### src/rtl/alu_pkg.sv
// Shared definitions for the ALU execute stage: opcode encodings and FSM states.
// Used by alu_exec, the downstream output register and the testbench.
package alu_pkg;

    localparam int unsigned OPCODE_W = 3;

    // Opcode encodings presented on the opcode input.
    localparam logic [OPCODE_W-1:0] OP_ADD = 3'b000;
    localparam logic [OPCODE_W-1:0] OP_SUB = 3'b001;
    localparam logic [OPCODE_W-1:0] OP_AND = 3'b010;
    localparam logic [OPCODE_W-1:0] OP_OR  = 3'b011;
    localparam logic [OPCODE_W-1:0] OP_XOR = 3'b100;
    localparam logic [OPCODE_W-1:0] OP_SHL = 3'b101;
    localparam logic [OPCODE_W-1:0] OP_SHR = 3'b110;
    localparam logic [OPCODE_W-1:0] OP_MUL = 3'b111;

    // Execute-stage FSM states.
    typedef enum logic [1:0] {
        ST_IDLE = 2'b00,
        ST_MUL  = 2'b01,
        ST_DONE = 2'b10
    } state_e;

    // True for opcodes that need the iterative multiplier.
    function automatic logic is_multicycle(input logic [OPCODE_W-1:0] op);
        return op == OP_MUL;
    endfunction

endpackage

### src/rtl/alu_exec_if.sv
// Handshake bundle between the issuing stage, the execute stage and the output register.
// slave: the execute stage; master: the side that issues ops and consumes results.
interface alu_exec_if #(
    parameter int unsigned WIDTH = 8
);
    import alu_pkg::*;

    logic                in_valid;
    logic                in_ready;
    logic [OPCODE_W-1:0] opcode;
    logic [WIDTH-1:0]    a;
    logic [WIDTH-1:0]    b;
    logic                out_valid;
    logic                out_ready;
    logic [WIDTH-1:0]    outR;
    logic                outCarry;
    logic                outZero;
    logic                busy;

    modport slave (
        input  in_valid,
        input  opcode,
        input  a,
        input  b,
        input  out_ready,
        output in_ready,
        output out_valid,
        output outR,
        output outCarry,
        output outZero,
        output busy
    );

    modport master (
        output in_valid,
        output opcode,
        output a,
        output b,
        output out_ready,
        input  in_ready,
        input  out_valid,
        input  outR,
        input  outCarry,
        input  outZero,
        input  busy
    );

endinterface

### src/rtl/alu_mul_seq.sv
// Iterative shift-add multiplier. Operands are captured on the start edge; one partial
// product is accumulated per following edge. done is high in the cycle before the edge
// that completes the last iteration, and prod then shows the final product, so the
// consumer can register the result on that same edge.
module alu_mul_seq #(
    parameter int unsigned WIDTH = 8
) (
    input  logic               clk_in,
    input  logic               rst,
    input  logic               start,
    input  logic [WIDTH-1:0]   a,
    input  logic [WIDTH-1:0]   b,
    output logic               done,
    output logic [2*WIDTH-1:0] prod
);

    localparam int unsigned CntW = (WIDTH > 2) ? $clog2(WIDTH) : 1;
    localparam logic [CntW-1:0] LastIter = CntW'(WIDTH - 1);

    logic [2*WIDTH-1:0] mcand_q;
    logic [2*WIDTH-1:0] acc_q;
    logic [2*WIDTH-1:0] acc_d;
    logic [WIDTH-1:0]   mplier_q;
    logic [CntW-1:0]    cnt_q;
    logic               run_q;

    // Next accumulator value: add the shifted multiplicand when the multiplier LSB is set.
    always_comb begin
        acc_d = acc_q;
        if (mplier_q[0]) begin
            acc_d = acc_q + mcand_q;
        end
    end

    assign done = run_q && (cnt_q == LastIter);
    assign prod = acc_d;

    // Operand capture on start, then one shift-add step per edge until the last iteration.
    always_ff @(posedge clk_in or negedge rst) begin
        if (!rst) begin
            mcand_q  <= '0;
            acc_q    <= '0;
            mplier_q <= '0;
            cnt_q    <= '0;
            run_q    <= 1'b0;
        end else if (start) begin
            mcand_q  <= {{WIDTH{1'b0}}, a};
            acc_q    <= '0;
            mplier_q <= b;
            cnt_q    <= '0;
            run_q    <= 1'b1;
        end else if (run_q) begin
            acc_q    <= acc_d;
            mcand_q  <= mcand_q << 1;
            mplier_q <= mplier_q >> 1;
            cnt_q    <= cnt_q + CntW'(1);
            if (done) begin
                run_q <= 1'b0;
            end
        end
    end

endmodule

### src/rtl/alu_exec.sv
// ALU execute stage. Takes one op at a time over a valid/ready handshake, computes
// single-cycle ops directly into the result registers and hands MUL to the iterative
// multiplier. The result is held until the output register takes it; a new op may be
// accepted on the same edge the previous result is consumed.
module alu_exec
    import alu_pkg::*;
#(
    parameter int unsigned WIDTH = 8
) (
    input logic          clk_in,
    input logic          rst,
    alu_exec_if.slave    bus
);

    state_e           state_q;
    logic [WIDTH-1:0] out_r_q;
    logic             out_carry_q;
    logic             out_zero_q;
    logic             out_valid_q;
    logic             busy_q;

    logic             in_ready;
    logic             accept;
    logic             mul_start;
    logic             mul_done;
    logic [2*WIDTH-1:0] mul_prod;

    logic [WIDTH:0]   sum;
    logic [WIDTH:0]   diff;
    logic [WIDTH-1:0] res_d;
    logic             carry_d;
    logic             mul_carry;

    // Ready when idle, or when the held result is being taken this cycle.
    assign in_ready  = (state_q == ST_IDLE) || ((state_q == ST_DONE) && bus.out_ready);
    assign accept    = bus.in_valid && in_ready;
    assign mul_start = accept && is_multicycle(bus.opcode);

    assign bus.in_ready  = in_ready;
    assign bus.out_valid = out_valid_q;
    assign bus.outR      = out_r_q;
    assign bus.outCarry  = out_carry_q;
    assign bus.outZero   = out_zero_q;
    assign bus.busy      = busy_q;

    // Single-cycle datapath on the live operands; only used on the accept edge.
    always_comb begin
        sum     = {1'b0, bus.a} + {1'b0, bus.b};
        diff    = {1'b0, bus.a} - {1'b0, bus.b};
        res_d   = '0;
        carry_d = 1'b0;
        case (bus.opcode)
            OP_ADD: begin
                res_d   = sum[WIDTH-1:0];
                carry_d = sum[WIDTH];
            end
            OP_SUB: begin
                // The extra MSB of the widened difference is the borrow.
                res_d   = diff[WIDTH-1:0];
                carry_d = diff[WIDTH];
            end
            OP_AND:  res_d = bus.a & bus.b;
            OP_OR:   res_d = bus.a | bus.b;
            OP_XOR:  res_d = bus.a ^ bus.b;
            OP_SHL: begin
                res_d   = {bus.a[WIDTH-2:0], 1'b0};
                carry_d = bus.a[WIDTH-1];
            end
            OP_SHR: begin
                res_d   = {1'b0, bus.a[WIDTH-1:1]};
                carry_d = bus.a[0];
            end
            default: begin
                res_d   = '0;
                carry_d = 1'b0;
            end
        endcase
    end

    // Overflow flag for MUL: any bit set in the upper half of the product.
    assign mul_carry = |mul_prod[2*WIDTH-1:WIDTH];

    alu_mul_seq #(
        .WIDTH (WIDTH)
    ) u_mul_seq (
        .clk_in (clk_in),
        .rst    (rst),
        .start  (mul_start),
        .a      (bus.a),
        .b      (bus.b),
        .done   (mul_done),
        .prod   (mul_prod)
    );

    // Control FSM with registered result, flags, out_valid and busy.
    always_ff @(posedge clk_in or negedge rst) begin
        if (!rst) begin
            state_q     <= ST_IDLE;
            out_r_q     <= '0;
            out_carry_q <= 1'b0;
            out_zero_q  <= 1'b0;
            out_valid_q <= 1'b0;
            busy_q      <= 1'b0;
        end else begin
            case (state_q)
                ST_IDLE, ST_DONE: begin
                    if (accept) begin
                        if (is_multicycle(bus.opcode)) begin
                            state_q     <= ST_MUL;
                            busy_q      <= 1'b1;
                            out_valid_q <= 1'b0;
                        end else begin
                            state_q     <= ST_DONE;
                            out_r_q     <= res_d;
                            out_carry_q <= carry_d;
                            out_zero_q  <= (res_d == '0);
                            out_valid_q <= 1'b1;
                        end
                    end else if ((state_q == ST_DONE) && bus.out_ready) begin
                        // Result consumed with nothing new: keep outR/flags, drop valid.
                        state_q     <= ST_IDLE;
                        out_valid_q <= 1'b0;
                    end
                end
                ST_MUL: begin
                    if (mul_done) begin
                        state_q     <= ST_DONE;
                        busy_q      <= 1'b0;
                        out_r_q     <= mul_prod[WIDTH-1:0];
                        out_carry_q <= mul_carry;
                        out_zero_q  <= (mul_prod[WIDTH-1:0] == '0);
                        out_valid_q <= 1'b1;
                    end
                end
                default: begin
                    state_q     <= ST_IDLE;
                    busy_q      <= 1'b0;
                    out_valid_q <= 1'b0;
                end
            endcase
        end
    end

endmodule

### src/flat_wrapper.sv
// flat-port wrapper written by rule: the top's interface ports become plain ports
module alu_exec_flat import alu_pkg::*;
#(
    parameter int unsigned WIDTH = 8
)
  (clk_in, rst, bus_in_valid, bus_opcode, bus_a, bus_b, bus_out_ready, bus_in_ready, bus_out_valid, bus_outR, bus_outCarry, bus_outZero, bus_busy);
  alu_exec_if #(.WIDTH(WIDTH)) bus_i ();
  input logic clk_in;
  input logic rst;
  input wire logic [$bits(bus_i.in_valid)-1:0] bus_in_valid;
  input wire logic [$bits(bus_i.opcode)-1:0] bus_opcode;
  input wire logic [$bits(bus_i.a)-1:0] bus_a;
  input wire logic [$bits(bus_i.b)-1:0] bus_b;
  input wire logic [$bits(bus_i.out_ready)-1:0] bus_out_ready;
  output wire logic [$bits(bus_i.in_ready)-1:0] bus_in_ready;
  output wire logic [$bits(bus_i.out_valid)-1:0] bus_out_valid;
  output wire logic [$bits(bus_i.outR)-1:0] bus_outR;
  output wire logic [$bits(bus_i.outCarry)-1:0] bus_outCarry;
  output wire logic [$bits(bus_i.outZero)-1:0] bus_outZero;
  output wire logic [$bits(bus_i.busy)-1:0] bus_busy;
  assign bus_i.in_valid = bus_in_valid;
  assign bus_i.opcode = bus_opcode;
  assign bus_i.a = bus_a;
  assign bus_i.b = bus_b;
  assign bus_i.out_ready = bus_out_ready;
  assign bus_in_ready = bus_i.in_ready;
  assign bus_out_valid = bus_i.out_valid;
  assign bus_outR = bus_i.outR;
  assign bus_outCarry = bus_i.outCarry;
  assign bus_outZero = bus_i.outZero;
  assign bus_busy = bus_i.busy;
  alu_exec #(.WIDTH(WIDTH)) u_core (.clk_in(clk_in), .rst(rst), .bus(bus_i));
endmodule
### config.mk
export PLATFORM = asap7
export DESIGN_NAME = alu_exec_flat
export DESIGN_NICKNAME = d
export VERILOG_FILES = /design/src/rtl/alu_pkg.sv /design/src/rtl/alu_exec_if.sv /design/src/rtl/alu_mul_seq.sv /design/src/rtl/alu_exec.sv /design/src/flat_wrapper.sv
export SDC_FILE = /design/constraint.sdc
export NUM_CORES = 1
export LEC_CHECK = 0
export BUFFER_PORTS_ARGS = -buffer_cell BUFx2_ASAP7_75t_R
export CELL_PAD_IN_SITES_DETAIL_PLACEMENT = 1
export CELL_PAD_IN_SITES_GLOBAL_PLACEMENT = 1
export CORE_UTILIZATION = 50
export CORNER = TC
export DETAILED_ROUTE_END_ITERATION = 10
export PLACE_DENSITY = 0.85
export SLEW_MARGIN = 40
export SYNTH_ARGS = -nofsm -noshare
export SYNTH_HDL_FRONTEND = slang
export SYNTH_SLANG_ARGS = --single-unit
### constraint.sdc
# times in ps, capacitances in fF
create_clock -name clk_in -period 550 [get_ports clk_in]
set_clock_uncertainty 10 [all_clocks]
set_input_delay 82.5 -clock clk_in [delete_from_list [all_inputs] [get_ports clk_in]]
set_output_delay 82.5 -clock clk_in [all_outputs]
set_load 5 [all_outputs]
==> flow_summary.ini, run 1 <==
[die]
core_um2 = 156.3
die_w_um = 14.63
num_rows = 46
fp.dieH_um = 14.63
die_area_um2 = 213.9
ioPinCount = 36
start_util_pct = 51.02

[sta]
finalCritPeriodShare_pct = 85.24
holdWs_ps = 6.949
drv_slew = 0
finalSetupTns_ps = 0
hold_viol = 0
rsz0062_at_grt = no
relSlewSlack_pct = 45.40
fmax_mhz = 2133
fin_ws_ps = 81.17
setup_viol = 0
worst_pin_slew_ps = 174.7
fin_crit_ps = 468.8

[hold_path]
min_path_type = input pin to async pin

[detailed_routing]
drc_errors = 0
drt-total-wl_mm = 1.788
via_count = 5960
ant_nets = 0
drt_iter0_drc = 137
drt-pass1-iter-count = 4
wl_per_cell_um = 2.266
detail_route.vias_per_cell = 7.554

[placement]
place_area_um2 = 83.75
placed_cells = 769
place_ws_ps = 43.11
place_congestion = 0.5834
port_buffers = 35
hpwl_mm = 1.334

[clocking]
cts_hold_buf = 0
clk_latency_ps = 63
post-cts-setup-buffers = 0
path_clk_slew_ps = 20
cts_sinks = 57
post_cts_resized = 0
htreeDepth = 3
cts_root_buf = BUFx4
numCtsBuffers = 9
cts_tree = done
clk_path_buf_depth = 2

[final_layout]
utilization_pct = 55.37
final_layout_size_suffix_gt1_share_pct = 37.16
diodes = 0
num-nets-final = 720
syn_to_final_growth_pct = 8.541
design_area_um2 = 86.53
fin_cells = 789

[worst_setup_path]
worstSetupEndpointType = flip-flop
cp-start-kind = flip-flop
required_ps = 596
crit_type = flip-flop to flip-flop
cp_max_fo = 6
crit_arrival_ps = 514

[synth]
synthTopCellsByArea = DFFASRHQNx1, AO21x1, AND2x2, XNOR2x2, OA211x2
synth-seq-area-share_pct = 27.10
avgSynthCellArea_um2 = 0.1259
ys_warn_count = 1
synth_ff_type = DFFASRHQNx1
synthesis.area_um2 = 79.72
synth.top_cell.area_share_pct = 27.10
async_flop_share_pct = 100.0
synth.distinct_cells = 44
synth_area_leader_cell = DFFASRHQNx1
yosys_register_bits = 57
syn_inst = 633

[power]
p_per_area_mw_per_mm2 = 13980
ir_worst_vdd_uv = 3085
power_mw = 1.209
leakagePower_nw = 58.73

[global_routing]
grtUsagem3_pct = 23.21
grt_pass1_wl_mm = 2.807
grtUsagem4_pct = 2.084
grt_usage_pct = 10.28
busiest_layer = M3
groute.layer.m2.usage_pct = 21.88
grt_pass1_vias = 5616
grt_max_degree = 58
globalRouteOverflowTotal = 0

[run_status]
status = completed

[run]
maxCapViolCount = 0
cells by family (layout without fill, tap and decap cells):
logic type	Yosys count	count (layout)	synth area share, %
AND/OR/NAND/NOR	198	198	22.35
AO/OA/AOI/OAI	181	181	26.48
buffers and inverters	117	125	8.632
flip-flops	57	57	27.10
XOR/XNOR	50	50	10.13
adder cells (fa/ha/maj)	29	29	5.249
other	1	57	0.05486
synthesized netlist by cell type (2+ instances only):
library cell	count
AND2x2	52
AND3x1	22
AND4x1	11
AND5x1	3
AO211x2	2
AO21x1	61
AO221x1	9
AO222x2	4
AO22x1	4
AO31x2	2
AO32x1	4
AOI211x1	8
AOI21x1	14
AOI221x1	2
BUFx2	45
BUFx6f	4
DFFASRHQNx1	57
FAx1	5
INVx1	67
MAJx2	23
NAND2x1	42
NOR2x1	28
OA211x2	35
OA21x2	18
OAI21x1	9
OAI22x1	3
OR2x2	11
OR3x1	20
OR4x1	4
OR5x1	3
XNOR2x1	4
XNOR2x2	27
XOR2x2	19
sequential cells by signal, indices dropped and copies added (netlist names):
| register | count |
|---|---|
| u_core.bus.busy | 1 |
| u_core.bus.outCarry | 1 |
| u_core.bus.outR | 8 |
| u_core.bus.outZero | 1 |
| u_core.state_q | 2 |
| u_core.u_mul_seq.acc_q | 16 |
| u_core.u_mul_seq.cnt_q | 3 |
| u_core.u_mul_seq.mcand_q | 16 |
| u_core.u_mul_seq.mplier_q | 8 |
| u_core.u_mul_seq.run_q | 1 |
cells in the final DEF (no fill, tap or decap), types with 3 or more instances in the layout:
cell and n:
AND2x2 52, AND3x1 22, AND4x1 11, AND5x1 3, AO21x1 61, AO221x1 9
AO222x2 4, AO22x1 4, AO32x1 4, AOI211x1 8, AOI21x1 14, BUFx10 3
BUFx2 37, BUFx3 4, BUFx4 9, DFFASRHQNx1 57, FAx1 5, INVx1 66
MAJx2 23, NAND2x1 42, NOR2x1 28, OA211x2 35, OA21x2 18, OAI21x1 9
OAI22x1 3, OR2x2 11, OR3x1 20, OR4x1 4, OR5x1 3, TIEHIx1 57
XNOR2x1 4, XNOR2x2 27, XOR2x2 19
worst max-delay path: stages (launching register included):
cell	delay (ps)
DFFASRHQNx1	80
NOR2x1	24
FAx1	34
OA21x2	30
OAI22x1	19
AO221x1	45
XNOR2x1	28
NOR2x1	18
XNOR2x2	40
OR5x1	51
OR5x1	52
AO22x2	29
routing by layer:
layer / routed length, µm / vias to the layer above / part of all wire, %
M1: - / 2231 / -
M2: 640 / 3382 / 36
M3: 985 / 312 / 55
M4: 126 / 35 / 7.0
M5: 35 / 0 / 2.0
M6: 0 / 0 / 0
M7: 0 / - / 0
worst paths after layout:
path                                                  start                           to  slack [ps]  cells after the start
worst max register to register  u_core.u_mul_seq.mcand_q[0]          u_core.bus.outCarry          81                     11
worst min-delay path                                    rst    u_core.u_mul_seq.cnt_q[1]           7                      1
min in group clk_in                           bus_out_ready            u_core.state_q[1]          33                      3
max in group asynchronous                               rst  u_core.u_mul_seq.mcand_q[2]         455                      2
worst min register to register              u_core.bus.busy              u_core.bus.busy          50                      1
worst max-delay path            u_core.u_mul_seq.mcand_q[0]          u_core.bus.outCarry          81                     11
area by class of cell:
type / count / area, µm²
clock inverter: 1 / 0.07290
timing repair buffer: 42 / 3.820
multi-input combinational: 458 / 51.19
tap: 92 / 2.683
tie: 57 / 2.493
clock buffer: 15 / 1.720
fill: 1143 / 69.74
sequential: 57 / 21.61
inverter: 67 / 2.945
power breakdown:
| group | internal, mW | switching (mW) | total, mW |
|---|---|---|---|
| Clock | 0.0564 | 0.0456 | 0.102 |
| Combinational | 0.426 | 0.389 | 0.815 |
| Sequential | 0.206 | 0.0859 | 0.292 |
No activity file was read; power rests on OpenSTA's default activity.
==> inputs of run 2 (changes only) <==
Settings changed: ABC_AREA from default to 1, CORE_UTILIZATION 50 to 49, PLACE_DENSITY 0.85 to 0.84.
==> flow_summary.ini, run 2 <==
[run_status]
status = completed

[sta]
hold_viol = 0
rsz0062_at_grt = no
fin_crit_ps = 458.3
drv_slew = 0
finalSetupTns_ps = 0
worst_pin_slew_ps = 142.3
finalCritPeriodShare_pct = 83.32
fmax_mhz = 2182
setup_viol = 0
relSlewSlack_pct = 55.52

[detailed_routing]
via_count = 5704
wl_m4_um = 132
wl_m3_um = 853
ant_nets = 0
drc_errors = 0
drt-total-wl_mm = 1.702
wl_per_cell_um = 2.083
drt-pass1-iter-count = 3
drt_iter0_drc = 117
wl_m2_um = 689
detail_route.vias_per_cell = 6.982

[synth]
yosysMostFrequentCell = INVx1
yosys_register_bits = 57
synthTopCellsByArea = DFFASRHQNx1, NOR2x1, INVx1, NAND2x1, OAI21x1
yosys.area_share.simple_pct = 26.73
synth_ff_type = DFFASRHQNx1
netlist_top_cells_count = INVx1, NOR2x1, DFFASRHQNx1
synth_compound_area_share_pct = 27.25
synth_area_leader_cell = DFFASRHQNx1
synth_fa_ha_area_share_pct = 1.481
synthesis.area_um2 = 77.78
async_flop_share_pct = 100.0
synth.top_cell.area_share_pct = 27.78
avgSynthCellArea_um2 = 0.1231
ys_warn_count = 1
synthXorXnorAreaFrac_pct = 7.666
syn_inst = 632
synth.distinct_cells = 40
synth_comb_area_leader = compound AO/OA/AOI/OAI gates
synth-seq-area-share_pct = 27.78

[global_routing]
grt_usage_pct = 10.02
grt_max_degree = 42
grt_pass1_wl_mm = 2.722
grt_pass1_vias = 5535
globalRouteOverflowTotal = 0

[clocking]
numCtsBuffers = 9
cts_sinks = 57
clk_latency_ps = 63
path_clk_slew_ps = 21
cts_tree = done
post_cts_resized = 0
clk_path_buf_depth = 2
htreeDepth = 3
cts_root_buf = BUFx4
post-cts-setup-buffers = 0
cts_hold_buf = 0

[die]
fp.dieH_um = 14.60
die_area_um2 = 213.1
num_rows = 46
start_util_pct = 49.99
die_w_um = 14.60
core_um2 = 155.6
ioPinCount = 36

[worst_setup_path]
worstSetupEndpointType = flip-flop
crit_slowest_cell = OR4x1
cp-start-kind = input pin
crit_type = input pin to flip-flop
cp.buffers_inverters = 4
cp_top_family = simple AND/OR/NAND/NOR gates
path_cells = BUFx2 > INVx1 > FAx1 > NAND2x1 > NAND2x1 > AOI21x1 > OR2x2 > INVx1 > OA22x2 > FAx1 > INVx1 > AND2x2 > OA21x2 > OR4x1 > AOI21x1 > NAND2x1 > NOR2x1 > AOI21x1 > AOI21x1
critPathMostFrequentCell = AOI21x1
cp_max_fo = 8
cpPeakStageDelay_ps = 35
crit_arrival_ps = 491
required_ps = 583

[final_layout]
num-nets-final = 748
syn_to_final_growth_pct = 10.93
layout_commonest_cell = INVx1
diodes = 0
final_layout_size_suffix_gt1_share_pct = 23.03
layout_common_cells = INVx1, NOR2x1, DFFASRHQNx1, TIEHIx1, NAND2x1
design_area_um2 = 86.28
reg.largest.list = u_core.u_mul_seq.acc_q x16, u_core.u_mul_seq.mcand_q x16

[hold_path]
min_path_type = input pin to async pin

[power]
leakagePower_nw = 59.23
p_per_area_mw_per_mm2 = 9494
ir_worst_vdd_uv = 2528

[run]
maxCapViolCount = 0

[placement]
hpwl_mm = 1.378
port_buffers = 35
place_area_um2 = 84.01
place_congestion = 0.5466
-- run 2: path summary, 6_finish.rpt --
check                                            startpoint                           end  slack, ps  cells after the start
min in group clk_in                           bus_out_ready             u_core.state_q[1]         38                      3
worst max-delay path                               bus_a[1]            u_core.bus.outZero         92                     19
worst min register to register           u_core.bus.outR[3]            u_core.bus.outR[3]         47                      1
worst max register to register  u_core.u_mul_seq.mcand_q[1]           u_core.bus.outCarry        159                     14
worst min-delay path                                    rst  u_core.u_mul_seq.mcand_q[15]         19                      2
max in group asynchronous                               rst   u_core.u_mul_seq.mcand_q[0]        412                      4
-- run 2: routing by layer --
layer	track usage, %	up-vias	share of wire, %
M1	-	2176	-
M2	23.75	3259	40
M3	20.39	241	50
M4	2.374	28	7.8
M5	2.065	0	1.5
M6	0	0	0
M7	0	-	0
-- run 2: where the power goes --
part           switching (mW)  internal [mW]
Clock                  0.0482         0.0506
Combinational           0.293          0.194
Sequential             0.0574          0.176
Total                   0.398          0.421
-- run 2: layout make-up --
class | instances | area (µm²)
tap | 92 | 2.683
multi-input combinational | 437 | 49.11
timing repair buffer | 43 | 3.528
clock buffer | 13 | 1.473
sequential | 57 | 21.61
inverter | 115 | 5.132
clock inverter | 3 | 0.2624
fill | 1161 | 69.31
tie | 57 | 2.493
-- run 2: kinds of logic (layout without fill, tap and decap cells) --
family | Yosys count | in the layout
AOI/OAI and AO/OA | 175 | 175
xor gates and xnor gates | 37 | 37
and+or+nand+nor | 219 | 219
other | 1 | 57
DFF | 57 | 57
buffers and inverters | 137 | 174
adders and majority gates | 6 | 6
-- run 2: per-stage QoR --
stage          hold slack, ps  std cells  total power, mW  worst slack, ps  util [%]
3_5_place_dp            47.49        798           0.7215            26.56     53.99
3_3_place_gp            47.15        798           0.7124            36.95     53.99
5_1_grt                 14.82        817           0.8502            80.44     55.45
6_report                19.25        817           0.8191            91.74     55.45
2_1_floorplan           44.75        688           0.6586            75.94         -
4_1_cts                 36.95        814           0.8194            96.58     55.11
-- run 2: worst reg2reg max path, stage delays in order, from the launching register on --
cell	delay, ps
DFFASRHQNx1	73
INVx1	28
FAx1	45
INVx1	24
NAND2x1	20
AOI21x1	23
NAND3x1	20
INVx1	12
NOR2x1	12
XOR2x2	29
OAI21x1	15
NOR2x1	18
NAND2x1	17
OAI21x1	16
NAND2x2	13
==> inputs of run 3 (changes only) <==
Clock period 550 ps to 440 ps, I/O delays scaled along.
==> flow_summary.ini, run 3 (synthesized netlist as in run 2, its figures left out) <==
[die]
core_um2 = 155.6
num_rows = 46
fp.dieH_um = 14.60
start_util_pct = 49.99
die_area_um2 = 213.1
ioPinCount = 36
die_w_um = 14.60

[sta]
setup_viol = 0
worst_pin_slew_ps = 150.4
finalSetupTns_ps = 0
fin_ws_ps = 29.95
finalCritPeriodShare_pct = 93.19
fin_crit_ps = 410.0
drv_slew = 0
relSlewSlack_pct = 53.01
fmax_mhz = 2439
rsz0062_at_grt = no
hold_viol = 0

[final_layout]
syn_to_final_growth_pct = 13.27
utilization_pct = 56.62
layout_common_cells = INVx1, NOR2x1, DFFASRHQNx1, TIEHIx1, NAND2x1
layout_commonest_cell = INVx1
diodes = 0
final_layout_size_suffix_gt1_share_pct = 25.30
fin_cells = 839
design_area_um2 = 88.11
num-nets-final = 770
reg.largest.list = u_core.u_mul_seq.acc_q x16, u_core.u_mul_seq.mcand_q x16

[detailed_routing]
wl_per_cell_um = 2.039
ant_nets = 0
via_count = 5850
drc_errors = 0
drt-total-wl_mm = 1.711
detail_route.vias_per_cell = 6.973
drt-pass1-iter-count = 4
drt_iter0_drc = 134

[placement]
placed_cells = 823
place_area_um2 = 86.20
hpwl_mm = 1.411
port_buffers = 35
place_ws_ps = -39.42
place_congestion = 0.5708

[hold_path]
min_path_type = input pin to async pin

[clocking]
clk_path_buf_depth = 2
cts_tree = done
cts_hold_buf = 0
post-cts-setup-buffers = 0
clk_latency_ps = 63
htreeDepth = 3
path_clk_slew_ps = 21
cts_sinks = 57
post_cts_resized = 0
cts_root_buf = BUFx4
numCtsBuffers = 9

[worst_setup_path]
worstSetupEndpointType = flip-flop
rr_startpoint = u_core.u_mul_seq.acc_q[1]
crit_type = input pin to flip-flop
path_cells = BUFx2 > INVx1 > NOR2x1 > FAx1 > NAND2x1 > NAND2x1 > AOI21x1 > OR2x2 > INVx1 > OA22x2 > FAx1 > INVx1 > AND2x2 > OA21x2 > OR4x1 > AOI21x1 > NAND2x1 > NOR2x1 > AOI21x1 > AOI21x1
crit_slowest_cell = OR4x1
cpPeakStageDelay_ps = 38
critPathMostFrequentCell = AOI21x1
required_ps = 474
cp-start-kind = input pin
startpoint = bus_b[0]
reg2regPathDepth = 14
cp_max_fo = 2
r2r_slack_ps = 41
crit_arrival_ps = 444

[global_routing]
busiest_layer = M2
grt_usage_pct = 10.14
grt_max_degree = 34
grt_pass1_wl_mm = 2.750
grtUsagem3_pct = 20.53
grt_pass1_vias = 5573
globalRouteOverflowTotal = 0
groute.layer.m2.usage_pct = 24.32
grtUsagem4_pct = 2.412

[run]
maxCapViolCount = 0

[power]
leakagePower_nw = 61.59
ir_worst_vdd_uv = 3064
p_per_area_mw_per_mm2 = 11800

[run_status]
status = completed
-- run 3: changes by cell type in the layout (fill, tap and decap cells not counted), sizes merged --
cell	delta
BUF	+21
INV	+1
-- run 3: final cells by class --
| type | count | area, µm² |
|---|---|---|
| clock inverters | 4 | 0.3791 |
| inverters | 115 | 5.132 |
| clock buffers | 12 | 1.531 |
| well taps | 92 | 2.683 |
| multi-input cells | 437 | 49.11 |
| repair buffers | 65 | 5.176 |
| tie cells | 57 | 2.493 |
| flip-flops and latches | 57 | 21.61 |
| fillers | 1201 | 67.49 |
-- run 3: worst paths after layout --
path,to
setup / recovery,u_core.bus.outZero
hold / removal,u_core.u_mul_seq.cnt_q[1]
setup reg to reg,u_core.bus.outCarry
hold reg to reg,u_core.bus.outR[3]
max in group asynchronous,u_core.u_mul_seq.acc_q[4]
min in group clk_in,u_core.state_q[1]
-- run 3: routing by layer --
metal  vias to the layer above  share of wire, %  wire, µm
M1                        2220                 -         -
M2                        3324                40       678
M3                         282                50       860
M4                          24               8.6       147
M5                           0               1.4        24
M6                           0                 0         0
M7                           -                 0         0
-- run 3: critical path: cells and delay by family --
family	cells	cell delay [ps]
buffers and inverters	4	52
AOI/OAI and AO/OA	6	107
adders and majority gates	2	56
and+or+nand+nor	8	161
-- run 3: through the flow --
step                      hold WS (ps)  power (mW)
after floorplan                  34.84      0.8238
after global placement           47.24      0.8968
after detailed placement         47.46      0.9098
after CTS                        17.61       1.043
after global routing             14.14       1.081
final                            16.23       1.040
-- run 3: power by group --
group | switching [mW] | internal [mW] | leakage [nW]
Clock | 0.0643 | 0.0698 | 2.46
Combinational | 0.366 | 0.247 | 50.2
Sequential | 0.0720 | 0.221 | 8.96
